## src/rtl/autosym_lin_projector_pkg.sv

```systemverilog
// Shared constants, FSM state type and the identity-row helper for the
// autosymmetric linear projector.
package autosym_pkg;

    localparam int N_IN_DEF  = 16;
    localparam int N_OUT_DEF = 14;
    localparam int ROW_MAX_W = 64;

    typedef enum logic [1:0] {
        IDLE    = 2'd0,
        COMPUTE = 2'd1,
        HOLD    = 2'd2
    } state_t;

    // Callers truncate to their own row width.
    function automatic logic [ROW_MAX_W-1:0] identity_row(input int idx);
        identity_row = {{(ROW_MAX_W-1){1'b0}}, 1'b1} << idx;
    endfunction

endpackage

```

## src/rtl/autosym_lin_projector_if.sv

```systemverilog
// Vector-in / vector-out valid-ready stream bundle for the projector.
interface autosym_lin_projector_if #(
    parameter int N_IN  = 16,
    parameter int N_OUT = 14
);
    logic              in_valid;
    logic              in_ready;
    logic [N_IN-1:0]   in_vec;
    logic              out_valid;
    logic              out_ready;
    logic [N_OUT-1:0]  out_vec;

    modport master (
        output in_valid, in_vec, out_ready,
        input  in_ready, out_valid, out_vec
    );

    modport slave (
        input  in_valid, in_vec, out_ready,
        output in_ready, out_valid, out_vec
    );
endinterface

```

## src/rtl/autosym_lin_projector_gf2_dot.sv

```systemverilog
// GF(2) inner product: masked AND followed by XOR reduction.
module gf2_dot #(
    parameter int N_IN = 16
) (
    input  logic [N_IN-1:0] mask,
    input  logic [N_IN-1:0] vec,
    output logic            parity
);
    assign parity = ^(mask & vec);
endmodule

```

## src/rtl/autosym_lin_projector.sv

```systemverilog
// Serial GF(2) projector y = A*x, one matrix row per clock.
// Optional AUTOSYM_AFFINE_EN adds a per-row constant bit (affine projection).
module autosym_lin_projector
    import autosym_pkg::*;
#(
    parameter int N_IN  = N_IN_DEF,
    parameter int N_OUT = N_OUT_DEF
) (
    input  logic                                         clk,
    input  logic                                         rst,
    input  logic                                         cfg_we,
    input  logic [(N_OUT > 1 ? $clog2(N_OUT) : 1)-1:0]   cfg_addr,
    input  logic [N_IN-1:0]                              cfg_data,
`ifdef AUTOSYM_AFFINE_EN
    input  logic                                         cfg_cbit,
`endif
    output logic                                         cfg_busy,
    autosym_lin_projector_if.slave                       io
);
    localparam int CNT_W = (N_OUT > 1) ? $clog2(N_OUT) : 1;

    state_t              state_q, state_d;
    logic [CNT_W-1:0]    cnt_q, cnt_d;
    logic [N_IN-1:0]     x_q, x_d;
    logic [N_OUT-1:0]    acc_q, acc_d;
    logic [N_IN-1:0]     rows_q [N_OUT];
    logic [N_IN-1:0]     rows_d [N_OUT];
    logic [N_OUT-1:0]    cbit_q, cbit_d;
    logic                in_ready_q, in_ready_d;
    logic                out_valid_q, out_valid_d;
    logic                cfg_busy_q, cfg_busy_d;
    logic                dot_bit;
    logic                row_bit;

    gf2_dot #(.N_IN(N_IN)) u_dot (
        .mask   (rows_q[cnt_q]),
        .vec    (x_q),
        .parity (dot_bit)
    );

    assign row_bit = dot_bit ^ cbit_q[cnt_q];

    always_comb begin
        state_d = state_q;
        cnt_d   = cnt_q;
        x_d     = x_q;
        acc_d   = acc_q;
        rows_d  = rows_q;
        cbit_d  = cbit_q;
        case (state_q)
            IDLE: begin
                // The write lands on the same edge as an accept, so the
                // accepted vector already sees the new row.
                if (cfg_we && (int'(cfg_addr) < N_OUT)) begin
                    rows_d[cfg_addr] = cfg_data;
`ifdef AUTOSYM_AFFINE_EN
                    cbit_d[cfg_addr] = cfg_cbit;
`endif
                end
                if (io.in_valid && in_ready_q) begin
                    x_d     = io.in_vec;
                    acc_d   = '0;
                    cnt_d   = '0;
                    state_d = COMPUTE;
                end
            end
            COMPUTE: begin
                acc_d[cnt_q] = row_bit;
                if (cnt_q == CNT_W'(N_OUT - 1)) begin
                    cnt_d   = '0;
                    state_d = HOLD;
                end else begin
                    cnt_d = cnt_q + CNT_W'(1);
                end
            end
            HOLD: begin
                if (io.out_ready) state_d = IDLE;
            end
            default: state_d = IDLE;
        endcase
        in_ready_d  = (state_d == IDLE);
        out_valid_d = (state_d == HOLD);
        cfg_busy_d  = (state_d != IDLE);
    end

    always_ff @(posedge clk) begin
        if (rst) begin
            state_q     <= IDLE;
            cnt_q       <= '0;
            acc_q       <= '0;
            cbit_q      <= '0;
            in_ready_q  <= 1'b1;
            out_valid_q <= 1'b0;
            cfg_busy_q  <= 1'b0;
            for (int i = 0; i < N_OUT; i++) begin
                rows_q[i] <= N_IN'(identity_row(i));
            end
        end else begin
            state_q     <= state_d;
            cnt_q       <= cnt_d;
            acc_q       <= acc_d;
            cbit_q      <= cbit_d;
            in_ready_q  <= in_ready_d;
            out_valid_q <= out_valid_d;
            cfg_busy_q  <= cfg_busy_d;
            rows_q      <= rows_d;
        end
    end

    // The latched operand needs no reset: it is always loaded before use.
    always_ff @(posedge clk) begin
        x_q <= x_d;
    end

    assign io.in_ready  = in_ready_q;
    assign io.out_valid = out_valid_q;
    assign io.out_vec   = acc_q;
    assign cfg_busy     = cfg_busy_q;

endmodule

```

## src/flat_wrapper.sv

```systemverilog
// flat-port wrapper written by rule: the top's interface ports become plain ports
module autosym_lin_projector_flat import autosym_pkg::*;
#(
    parameter int N_IN  = N_IN_DEF,
    parameter int N_OUT = N_OUT_DEF
)
  (clk, rst, cfg_we, cfg_addr, cfg_data, cfg_busy, io_in_valid, io_in_vec, io_out_ready, io_in_ready, io_out_valid, io_out_vec);
  autosym_lin_projector_if #(.N_IN(N_IN), .N_OUT(N_OUT)) io_i ();
  input  logic clk;
  input  logic rst;
  input  logic cfg_we;
  input  logic [(N_OUT > 1 ? $clog2(N_OUT) : 1)-1:0] cfg_addr;
  input  logic [N_IN-1:0] cfg_data;
  output logic cfg_busy;
  input wire logic [$bits(io_i.in_valid)-1:0] io_in_valid;
  input wire logic [$bits(io_i.in_vec)-1:0] io_in_vec;
  input wire logic [$bits(io_i.out_ready)-1:0] io_out_ready;
  output wire logic [$bits(io_i.in_ready)-1:0] io_in_ready;
  output wire logic [$bits(io_i.out_valid)-1:0] io_out_valid;
  output wire logic [$bits(io_i.out_vec)-1:0] io_out_vec;
  assign io_i.in_valid = io_in_valid;
  assign io_i.in_vec = io_in_vec;
  assign io_i.out_ready = io_out_ready;
  assign io_in_ready = io_i.in_ready;
  assign io_out_valid = io_i.out_valid;
  assign io_out_vec = io_i.out_vec;
  autosym_lin_projector #(.N_IN(N_IN), .N_OUT(N_OUT)) u_core (.clk(clk), .rst(rst), .cfg_we(cfg_we), .cfg_addr(cfg_addr), .cfg_data(cfg_data), .cfg_busy(cfg_busy), .io(io_i));
endmodule
```

## config.mk

```make
export PLATFORM = asap7
export DESIGN_NAME = autosym_lin_projector_flat
export DESIGN_NICKNAME = d
export VERILOG_FILES = /design/src/rtl/autosym_lin_projector_pkg.sv /design/src/rtl/autosym_lin_projector_if.sv /design/src/rtl/autosym_lin_projector_gf2_dot.sv /design/src/rtl/autosym_lin_projector.sv /design/src/flat_wrapper.sv
export SDC_FILE = /design/constraint.sdc
export NUM_CORES = 1
export LEC_CHECK = 0
export ABC_AREA = 1
export BUFFER_PORTS_ARGS = -buffer_cell BUFx2_ASAP7_75t_R
export CORE_ASPECT_RATIO = 0.8
export CORE_MARGIN = 1
export CORE_UTILIZATION = 49
export CORNER = WC
export CTS_CLUSTER_DIAMETER = 50
export CTS_CLUSTER_SIZE = 40
export DETAILED_ROUTE_END_ITERATION = 8
export GPL_TIMING_DRIVEN = 0
export PLACE_DENSITY = 0.68
export SYNTH_ARGS = -nofsm -noshare
export SYNTH_HDL_FRONTEND = slang
export SYNTH_SLANG_ARGS = --single-unit
```

## constraint.sdc

```tcl
# times in ps, capacitances in fF
create_clock -name clk -period 1300 [get_ports clk]
set_clock_uncertainty 10 [all_clocks]
set_input_delay 65 -clock clk [delete_from_list [all_inputs] [get_ports clk]]
set_output_delay 65 -clock clk [all_outputs]
set_load 3 [all_outputs]
```

==> metrics.md, run 1 <==
| Metric | Value |
|---|---|
| Syn_nets | around 1900 |
| Element type at the critical path end | flip-flop |
| Clock buffer depth | 3 |
| # H-tree levels | 1 |
| DRT Pass-1 Iters | 4 |
| Root Buffer Master | BUFx8 |
| Ports | 58 |
| Synth-to-Final Area Change | 6.57% |
| Compound-cell area share of the yosys netlist | 0.245 |
| Via count | ~16000 |
| Row Count | just under 70 |
| CTS tree | done |
| Remaining DRCs | 0 |
| Violated checks | negative hold slack |
| Period utilization | 0.579 |
| Synthesized cell area | approximately 220 um^2 |
| VDD IR max | approximately 1100 uV |
| Post-Syn Instances | between 1500 and 2000 |
| Worst Setup SP | u_core.cnt_q[2]$_SDFFE_PP0P_ |
| Cell mode on critical path | AOI21x1 |
| Slowest-stage cell, CP | DFFHQNx1 |
| Nets | about 2000 |
| Total Routed Length | a little under 6 mm |
| Synth unique cells | 30 |
| Worst slew margin | 0.435 |
| Wire length on M4 | around 760 um |
| Hold Slack | -6.62 ps |
| ANT cells | 0 |
| Worst r2r path cells | 12 |
| R2r startpoint | u_core.cnt_q[2]$_SDFFE_PP0P_ |
| Status | finished, violations left |
| Worst-path fanout max | 10 |
| Register area share after synthesis | 0.353 |
| Clock-pin slew on the worst setup and hold paths | 58 ps |
| PortBufs | 56 |
| CP peak stage delay | about 120 ps |
| Worst Path Buf+Inv | 2 |
| Fin area | ~230 um^2 |
| Die ar. | 531 um^2 |
| R2R Setup Slk | about 550 ps |
| Post-Route Utilization | 0.529 |
| Total GRT Usage | 0.131 |
| RSZ-0062 raised after global routing | no |
| LEAKAGE | about 3200 nW |
| Ys flop type | DFFHQNx1 |
| Capturing point of the worst reg2reg path | u_core.io.out_vec[11]$_SDFFE_PP0P_ |
| Initial DRC Count | 468 |
| Final min period | around 750 ps |
| Final setup vio count | 0 |
| Post-CTS setup buffers | 0 |
| Most frequent cells in the layout | BUFx2 (371), NOR2x1 (262), DFFHQNx1 (262), INVx1 (234), NAND2x1 (217) |
| Fraction of registers with async set/reset | 0 |
| Post-synth top area share | 0.353 |
| Crit path kind | reg -> reg |
| Simple-gate share of the synthesized area | 0.231 |
| DP HPWL | between 4 and 5 mm |
| Critical path destination | u_core.io.out_vec[11]$_SDFFE_PP0P_ |
| Via density | 7.74 |
| FMAX | between 1 and 1.5 GHz |
| Warnings from Yosys | 1 |
| Vias in the first global route | roughly 14000 |
| Wire per inst | 2.78 um |
| Adder-Cell Fraction of Synth Area | 0 |
| WP data arrival | between 800 and 900 ps |
| Largest cells by area after synthesis | DFFHQNx1 (35%), NOR2x1 (11%), OA211x2 (9.7%) |
| Share of layout cells above drive strength 1 | 0.331 |
| Post-Place Cell Area | roughly 220 um^2 |
| Global-route wire length before repair | about 8.4 mm |
| Worst hold path class | in -> reg |
| M3 WL | ~2.6 mm |
| Worst-skew pair later-pin latency | about 130 ps |
| Number of synthesized register bits | 262 |
| TNS Setup | 0 ps |
| Highest Signal Layer | M6 |
| Final Max Tran Viols | 0 |
| Setup WS post-layout | ~550 ps |
| Power per Cell Area | ~1600 nW/um^2 |
| Worst-path cell chain | INVx1 > NAND2x1 > BUFx4f > AOI21x1 > NOR2x1 > AOI21x1 > XOR2x2 > XOR2x2 > XNOR2x2 > NOR2x2 > NOR2x2 > AOI21x1 |
| ANT nets after route | 0 |
| CP delay by family, top | simple AND/OR/NAND/NOR gates |
| Critical path launch point type | flip-flop |
| Syn Area/Cell | about 0.12 um^2 |
| Hold Vio Cnt, Final | 3 |
| CP Data Required Time | around 1400 ps |
| Most common cell after layout, fill and taps aside | BUFx2 |
| Routability Congestion | slightly above 0.6 |
| Critical path depth in cells | 12 |
| Largest family of logic cells by synthesized area | compound AO/OA/AOI/OAI gates |
| Maxcap violations | 0 |
| Die height | 20.8 um |
| Core area | around 440 um^2 |
| Least-Margin Pin Slew | roughly 180 ps |
| Post-synthesis xor/xnor area fraction | 0.0118 |
| Num CTS Buffers | 10 |
| Die X | between 20 and 30 um |
| Setup Slack @ Placement | around 580 ps |
| Global route overflow | 0 |
| Largest net degree at the start of global routing | ~40 |
| Num Clock Sinks | roughly 260 |
| Synth area leader | DFFHQNx1 |
| Initial Utilization | 0.496 |
| Sum of routed wire segments on M2 | roughly 2.3 mm |
==> area by class of cell <==
type,count,area (um^2)
clock buffers,11,3.09
fillers,2274,206
clock inverters,1,0.408
flip-flops and latches,262,76.4
repair buffers,92,6.71
well taps,138,4.02
plain buffers,311,23.9
multi-input cells,1049,106
inverters,238,10.5
==> layer usage <==
metal,track usage,vias up
M5,0.0204,4
M6,0,0
M2,0.336,9034
M4,0.0400,111
M1,-,5950
M3,0.244,1165
M7,0,-
==> sequential cells by signal, indices dropped and copies added, names as in the netlist <==
signal,count
u_core.x_q,16
u_core.io.out_vec,14
u_core.io.in_ready,1
u_core.rows_q,224
u_core.cfg_busy,1
u_core.cnt_q,4
u_core.state_q,2
==> power breakdown <==
group	internal (mW)	leakage, nW	switching (mW)	total (mW)
combinational	0.0231	2410	0.0412	0.0667
sequential	0.196	685	0.00517	0.202
clock	0.0408	71.4	0.0616	0.102
total	0.260	3170	0.108	0.371
==> worst reg2reg max path, stage delays in order, from the launching register on <==
cell and delay, ps:
DFFHQNx1 121, INVx1 42, NAND2x1 91, BUFx4f 82, AOI21x1 35, NOR2x1 29, AOI21x1 21, XOR2x2 44
XOR2x2 53, XNOR2x2 60, NOR2x2 51, NOR2x2 55, AOI21x1 26
==> cell usage after synthesis (all sizes together) (2+ instances only) <==
cell    count
INV       238
AND2       18
OAI21     124
DFFHQN    262
NOR2      267
AO21       46
BUF       311
XOR2       14
AND3       34
NOR3        2
AOI21     107
XNOR2       2
OA21        9
NAND2     219
OA211     181
OR3        22
==> worst min path at each step <==
| stage | startpoint | endpoint | slack [ps] | depth (start not counted) |
|---|---|---|---|---|
| 5_1_grt | cfg_data[14] | u_core.rows_q[30]$_SDFFE_PP0P_ | 3 | 3 |
| 2_1_floorplan | u_core.rows_q[28]$_SDFFE_PP1P_ | u_core.rows_q[28]$_SDFFE_PP1P_ | 67 | 1 |
| 3_5_place_dp | u_core.rows_q[28]$_SDFFE_PP1P_ | u_core.rows_q[28]$_SDFFE_PP1P_ | 69 | 1 |
| 4_1_cts | cfg_data[14] | u_core.rows_q[30]$_SDFFE_PP0P_ | 3 | 3 |
| 6_report | cfg_data[14] | u_core.rows_q[30]$_SDFFE_PP0P_ | -7 | 3 |
| 3_3_place_gp | u_core.rows_q[28]$_SDFFE_PP1P_ | u_core.rows_q[28]$_SDFFE_PP1P_ | 69 | 1 |
==> logic make-up (layout without fill, tap and decap cells) <==
family                    after synthesis  count (layout)
AOI/OAI and AO/OA                     468             468
DFF                                   262             262
buffers and inverters                 549             653
xor gates and xnor gates               16              16
and+or+nand+nor                       565             565
==> stage by stage <==
step	power (mW)	std cells
after global routing	0.378	2102
after CTS	0.370	2102
final	0.371	2102
after detailed placement	0.274	2054
after global placement	0.274	2054
after floorplan	0.260	1860
==> what timing repair did <==
item	CTS	global route
hold buffers	36	0
resized for setup	0	0
endpoints found under the setup margin	0	0
hold endpoints to repair	18	0
Note: power is estimated with default switching activity, not from simulation.
==> run 2, diff against run 1 <==
clock period = 710 ps   (was 1300 ps; I/O delays follow)
==> run 2 against run 1 <==
Net effect:
- the flow still finishes with violations (negative hold slack)
- via count increased by 0.43%
- highest routed layer is now M5
- register-to-register slack got worse by 540 ps
- flip-flop and latch count stayed put
- critical path depth increased by 2
- sequential power rose by 83%
- power is 86% higher
- cell count grew 2.0%
- die area stayed put
- count of clock-buffer cells in the layout stayed put
- first-iteration DRC count up 6.2%
- design area increased by 1.6%
- largest power group unchanged
==> metrics.md, run 2 (same netlist as run 1, synthesis figures left out) <==
| Metric | Value |
|---|---|
| Status | finished, violations left |
| Violated checks | negative hold slack |
| Hold Slack | -10.5 ps (-3.86 ps) |
| Initial Utilization | 0.496 (unchanged) |
| RSZ-0062 raised after global routing | no |
| Worst-skew pair later-pin latency | 124 ps (about the same) |
| Core area | 437 um^2 (unchanged) |
| Global-route wire length before repair | 8.46 mm (+0.63%) |
| FMAX | 1.42 GHz (+7.1%) |
| Initial DRC Count | 497 (+6.2%) |
| Global route overflow | 0 (unchanged) |
| LEAKAGE | 3240 nW (+2.4%) |
| Num Clock Sinks | 262 (unchanged) |
| Final min period | 702 ps (-50.2 ps) |
| Row Count | 69 (unchanged) |
| Ports | 58 (unchanged) |
| ANT nets after route | 0 (unchanged) |
| Vias in the first global route | 13800 (+1.0%) |
| Least-Margin Pin Slew | 153 ps (-27.9 ps) |
| Element type at the critical path end | flip-flop |
| Final Max Tran Viols | 0 (unchanged) |
| Period utilization | 0.989 (+0.410) |
| Total GRT Usage | 0.132 (+0.000669) |
| CP Data Required Time | 785 ps (-598 ps) |
| Worst-path fanout max | 6 (-4) |
| Post-Route Utilization | 0.537 (+0.00842) |
| Worst hold path class | in -> reg |
| PortBufs | 56 (unchanged) |
| Wire per inst | 2.75 um (-1.4%) |
| Most frequent cells in the layout | BUFx2 (398), NOR2x1 (262), DFFHQNx1 (261), INVx1 (234), NAND2x1 (216) |
| Crit path kind | reg -> reg |
| Num CTS Buffers | 10 (unchanged) |
| Most flop-heavy register | u_core.rows_q |
| Die height | 20.8 um (unchanged) |
| Total Routed Length | 5.88 mm (+0.50%) |
| Critical path launch point type | flip-flop |
| Nets | 2046 (+2.0%) |
| Worst r2r path cells | 14 (+2) |
| Routability Congestion | 0.619 (unchanged) |
| TNS Setup | 0 ps (unchanged) |
| Hold Path Depth | 4 (+1) |
| # H-tree levels | 1 (unchanged) |
| Filler instances | 2274 (unchanged) |
| Max reg flops | 224 (unchanged) |
| Final setup vio count | 0 (unchanged) |
| Synth-to-Final Area Change | 8.26% |
| ANT cells | 0 (unchanged) |
| Most common cell after layout, fill and taps aside | BUFx2 |
| Clock-pin slew on the worst setup and hold paths | 59 ps (about the same) |
| Clock buffer depth | 3 (unchanged) |
| CTS tree | done |
| DP HPWL | 4.23 mm (unchanged) |
| Largest net degree at the start of global routing | 41 (unchanged) |
| Die ar. | 531 um^2 (unchanged) |
| VDD IR max | 1810 uV (+67%) |
| Root Buffer Master | BUFx8 |
| Via density | 7.62 (-1.5%) |
| Via count | 16300 (+0.43%) |
| DRT Pass-1 Iters | 4 (unchanged) |
| Share of layout cells above drive strength 1 | 0.346 (+0.0147) |
| WP data arrival | 777 ps (-58 ps) |
| Power per Cell Area | 2940 nW/um^2 (+83%) |
| Remaining DRCs | 0 (unchanged) |
| Hold Vio Cnt, Final | 1 (-2) |
| Die X | 25.5 um (unchanged) |
| Maxcap violations | 0 (unchanged) |
| Worst slew margin | 0.523 (+0.0871) |
run 2: layout make-up:
cell class                 instances  area (um^2)  share of cell area
timing repair buffer             133         10.0              0.0428
inverter                         238         10.5              0.0448
multi-input combinational       1049          106               0.451
clock inverter                     1        0.408             0.00174
buffer                           311         24.2               0.103
tap                              138         4.02              0.0172
sequential                       262         76.4               0.326
clock buffer                      11         3.09              0.0132
run 2: worst paths after layout:
check	from	end	slack (ps)
setup reg to reg	u_core.cnt_q[0]$_SDFFE_PP0P_	u_core.io.out_vec[9]$_SDFFE_PP0P_	8
hold reg to reg	u_core.rows_q[28]$_SDFFE_PP1P_	u_core.rows_q[28]$_SDFFE_PP1P_	69
hold / removal	rst	u_core.io.out_vec[13]$_SDFFE_PP0P_	-10
setup / recovery	u_core.cnt_q[0]$_SDFFE_PP0P_	u_core.io.out_vec[9]$_SDFFE_PP0P_	8
run 2: critical path: stages, from the launching register on:
cell,delay (ps)
DFFHQNx2,125
BUFx3,54
NOR2x2,43
NAND2x2,23
BUFx3,42
OAI21x1,33
NOR2x1,42
AOI21x1,24
XOR2x2,45
XOR2x2,55
XNOR2x2,61
NOR2x2,32
BUFx6f,37
OAI21x1,16
AOI21x1,20
run 2: layer usage:
| layer | GRT usage | vias up | wire length (um) |
|---|---|---|---|
| M1 | - | 6032 | - |
| M2 | 0.340 | 9028 | 2350 |
| M3 | 0.245 | 1157 | 2620 |
| M4 | 0.0386 | 117 | 769 |
| M5 | 0.0203 | 0 | 145 |
| M6 | 0 | 0 | 0 |
| M7 | 0 | - | 0 |
run 2: stage by stage:
stage / cells / cell area, um^2 / hold slack [ps] / total power [mW] / worst slack, ps
floorplan: 1860 / 217 / 38.2 / 0.473 / 85.9
global placement: 2054 / 225 / 64.8 / 0.499 / -5.92
detailed placement: 2054 / 225 / 64.3 / 0.499 / -11.2
CTS: 2139 / 234 / 0.00223 / 0.686 / 13.3
global route: 2143 / 235 / 1.52 / 0.702 / 1.11
finish: 2143 / 235 / -10.5 / 0.689 / 7.86
run 2: report_power, final:
| group | internal (mW) | switching, mW | total, mW |
|---|---|---|---|
| clock | 0.0748 | 0.112 | 0.187 |
| combinational | 0.0517 | 0.0785 | 0.133 |
| sequential | 0.359 | 0.00952 | 0.370 |
| total | 0.486 | 0.200 | 0.689 |
run 2: timing repair:
item / in CTS / in global routing
gates cloned: 0 / 1
setup buffers: 6 / 1
pin swaps: 2 / 1
gates resized for setup: 2 / 11
endpoints found under the hold margin: 34 / 2
endpoints found under the setup margin: 5 / 9
hold buffers: 67 / 2
==> run 3, diff against run 2 <==
CORE_ASPECT_RATIO = default   (was 0.8)
CORE_UTILIZATION = 63   (was 49)
PLACE_DENSITY = 0.83   (was 0.68)
clock period = 700 ps   (was 710 ps; I/O delays follow)
==> run 3 against run 2 <==
Net effect:
- the flow now finishes without violations
- global-route usage grew 2.5 points
- clock power shrank 22%
- non-clock buffer count grew 41
- die area shrank 20%
- combinational power grew 6%
- critical path type unchanged
- largest cell class unchanged
==> metrics.md, run 3 (same netlist as run 1, synthesis figures left out) <==
| Metric | Value |
|---|---|
| # H-tree levels | 1 (unchanged) |
| Overall Power | 660 uW (-4.2%) |
| Fin area | 237 um^2 (+1.1%) |
| Final Max Tran Viols | 0 (unchanged) |
| Power per Cell Area | 2780 nW/um^2 (-5.3%) |
| Vias in the first global route | 14200 (+3.3%) |
| Maxcap violations | 0 (unchanged) |
| Final non-filler cell total | 2182 (+1.8%) |
| Total Routed Length | 5.64 mm (-4.2%) |
| Nets | 2087 (+2.0%) |
| Reg area | 76.4 um^2 (about the same) |
| Worst-skew pair later-pin latency | 141 ps (+17 ps) |
| Via density | 7.54 (-1.0%) |
| Critical path launch point type | flip-flop |
| Least-Margin Pin Slew | 146 ps (-6.83 ps) |
| Cells after DPL | 2052 (-0.097%) |
| Die ar. | 422 um^2 (-20%) |
| Worst slew margin | 0.544 (+0.0213) |
| Sequential power share | 0.567 (+0.031) |
| LEAKAGE | 3300 nW (+1.7%) |
| Die height | 20.5 um (-1.3%) |
| Hold Vio Cnt, Final | 0 (-1) |
| Element type at the critical path end | flip-flop |
| Status | complete, no violations |
| Wire per inst | 2.58 um (-5.9%) |
| Worst hold path class | in -> reg |
| VDD IR max | 1680 uV (-7.3%) |
| Clock-pin slew on the worst setup and hold paths | 62 ps (+3 ps) |
| CP Data Required Time | 805 ps (+20 ps) |
| Largest net degree at the start of global routing | 41 (unchanged) |
| DRT Pass-1 Iters | 4 (unchanged) |
| Routability Congestion | 0.635 (+2.6%) |
| Final min period | 696 ps (-6.34 ps) |
| PortBufs | 56 (unchanged) |
| ANT nets after route | 0 (unchanged) |
| Filler instances | 1785 (-22%) |
| Ports | 58 (unchanged) |
| Most frequent cells in the layout | BUFx2 (435), DFFHQNx1 (262), NOR2x1 (261), INVx1 (234), NAND2x1 (216) |
| Row Count | 68 (-1.4%) |
| Synth-to-Final Area Change | 9.49% |
| DP HPWL | 3.98 mm (-6.0%) |
| Crit path kind | reg -> reg |
| Switching share of power | 0.298 (+0.00734) |
| Most flop-heavy register | u_core.rows_q |
| Initial Utilization | 0.639 (+0.143) |
| Final setup vio count | 0 (unchanged) |
| Sw Pwr | 197 uW (-1.8%) |
| Via count | 16500 (+0.76%) |
| Worst-path fanout max | 8 (+2) |
| Hold Slack | 3.35 ps (+13.8 ps) |
| Root Buffer Master | BUFx4 |
| Total GRT Usage | 0.157 (+0.0248) |
| Die X | 20.5 um (-19%) |
| Global-route wire length before repair | 8.18 mm (-3.4%) |
| Clk network pwr share | 0.220 (-0.051) |
| Internal Power | 460 uW (-5.3%) |
| ANT cells | 0 (unchanged) |
| Core area | 339 um^2 (-22%) |
| Most common cell after layout, fill and taps aside | BUFx2 |
| Num Clock Sinks | 262 (unchanged) |
| Global route overflow | 0 (unchanged) |
| Initial DRC Count | 467 (-6.0%) |
| Period utilization | 0.994 (+0.00507) |
| Clock buffer depth | 3 (unchanged) |
| FMAX | 1.44 GHz (+0.91%) |
| TNS Setup | 0 ps (unchanged) |
| Comb power frac | 0.213 (+0.021) |
| Share of layout cells above drive strength 1 | 0.359 (+0.0131) |
| CTS tree | done |
| Max reg flops | 224 (unchanged) |
| Num CTS Buffers | 10 (unchanged) |
| Multi-input logic area | 106 um^2 (about the same) |
| Post-Place Cell Area | 225 um^2 (about the same) |
| WP data arrival | 800 ps (+24 ps) |
| Remaining DRCs | 0 (unchanged) |
==> run 3: cell types whose count changed in the layout (fill, tap and decap cells not counted), moves of 3 or more <==
cell     change
BUFx2       +37
BUFx4        +3
BUFx8        +5
BUFx12f      +3
BUFx16f      -8
BUFx6f       +4
BUFx3       -12
BUFx4f       +9
==> run 3: power by group through the flow <==
stage | registers [mW] | logic [mW] | clock network, mW
detailed placement | 0.389 | 0.116 | 0
finish | 0.374 | 0.141 | 0.145
CTS | 0.374 | 0.132 | 0.144
global placement | 0.389 | 0.115 | 0
floorplan | 0.387 | 0.0922 | 0
global route | 0.375 | 0.144 | 0.152
==> run 3: cell type report <==
class / count / share of cell area
multi-input combinational: 1049 / 0.447
sequential: 262 / 0.322
buffer: 310 / 0.104
timing repair buffer: 175 / 0.0571
inverter: 238 / 0.0442
tap: 136 / 0.0167
clock buffer: 11 / 0.00719
clock inverter: 1 / 0.00172
==> run 3: final timing paths <==
| path | from | to | slack (ps) | cells after the start |
|---|---|---|---|---|
| setup / recovery | u_core.cnt_q[0]$_SDFFE_PP0P_ | u_core.io.out_vec[1]$_SDFFE_PP0P_ | 4 | 15 |
| hold / removal | cfg_data[10] | u_core.rows_q[58]$_SDFFE_PP1P_ | 3 | 5 |
| setup reg to reg | u_core.cnt_q[0]$_SDFFE_PP0P_ | u_core.io.out_vec[1]$_SDFFE_PP0P_ | 4 | 15 |
| hold reg to reg | u_core.rows_q[13]$_SDFFE_PP1P_ | u_core.rows_q[13]$_SDFFE_PP1P_ | 70 | 1 |
==> run 3: per-stage QoR <==
stage	setup slack, ps	utilization
final	4.20	0.700
after CTS	13.6	0.693
after global routing	-0.946	0.700
after global placement	-16.6	0.663
after detailed placement	-23.4	0.663
after floorplan	75.9	-
==> run 3: metal layers <==
| metal | global-route usage | vias up | wire length (um) |
|---|---|---|---|
| M1 | - | 6114 | - |
| M2 | 0.363 | 8870 | 1880 |
| M3 | 0.327 | 1357 | 2800 |
| M4 | 0.0436 | 117 | 843 |
| M5 | 0.0235 | 0 | 110 |
| M6 | 0 | 0 | 0 |
| M7 | 0 | - | 0 |
==> run 3: what timing repair did <==
| item | 4_1_cts | 5_1_grt |
|---|---|---|
| hold buffers | 101 | 2 |
| cloned | 0 | 2 |
| gates resized for setup | 3 | 33 |
| pin swaps | 2 | 26 |
| endpoints found under the setup margin | 14 | 9 |
| endpoints found under the hold margin | 53 | 2 |
| setup buffers | 6 | 8 |
==> run 3: worst max-delay path, stage by stage (launching register included) <==
cell and delay (ps):
DFFHQNx1 127, INVx3 54, BUFx12f 44, BUFx12f 31
NOR2x2 14, OAI21x1 23, AOI21x1 22, NOR2x1 39
AOI21x1 26, XOR2x2 44, XOR2x2 60, XNOR2x2 62
NOR2x2 31, BUFx6f 39, OAI21x1 19, AOI21x1 20
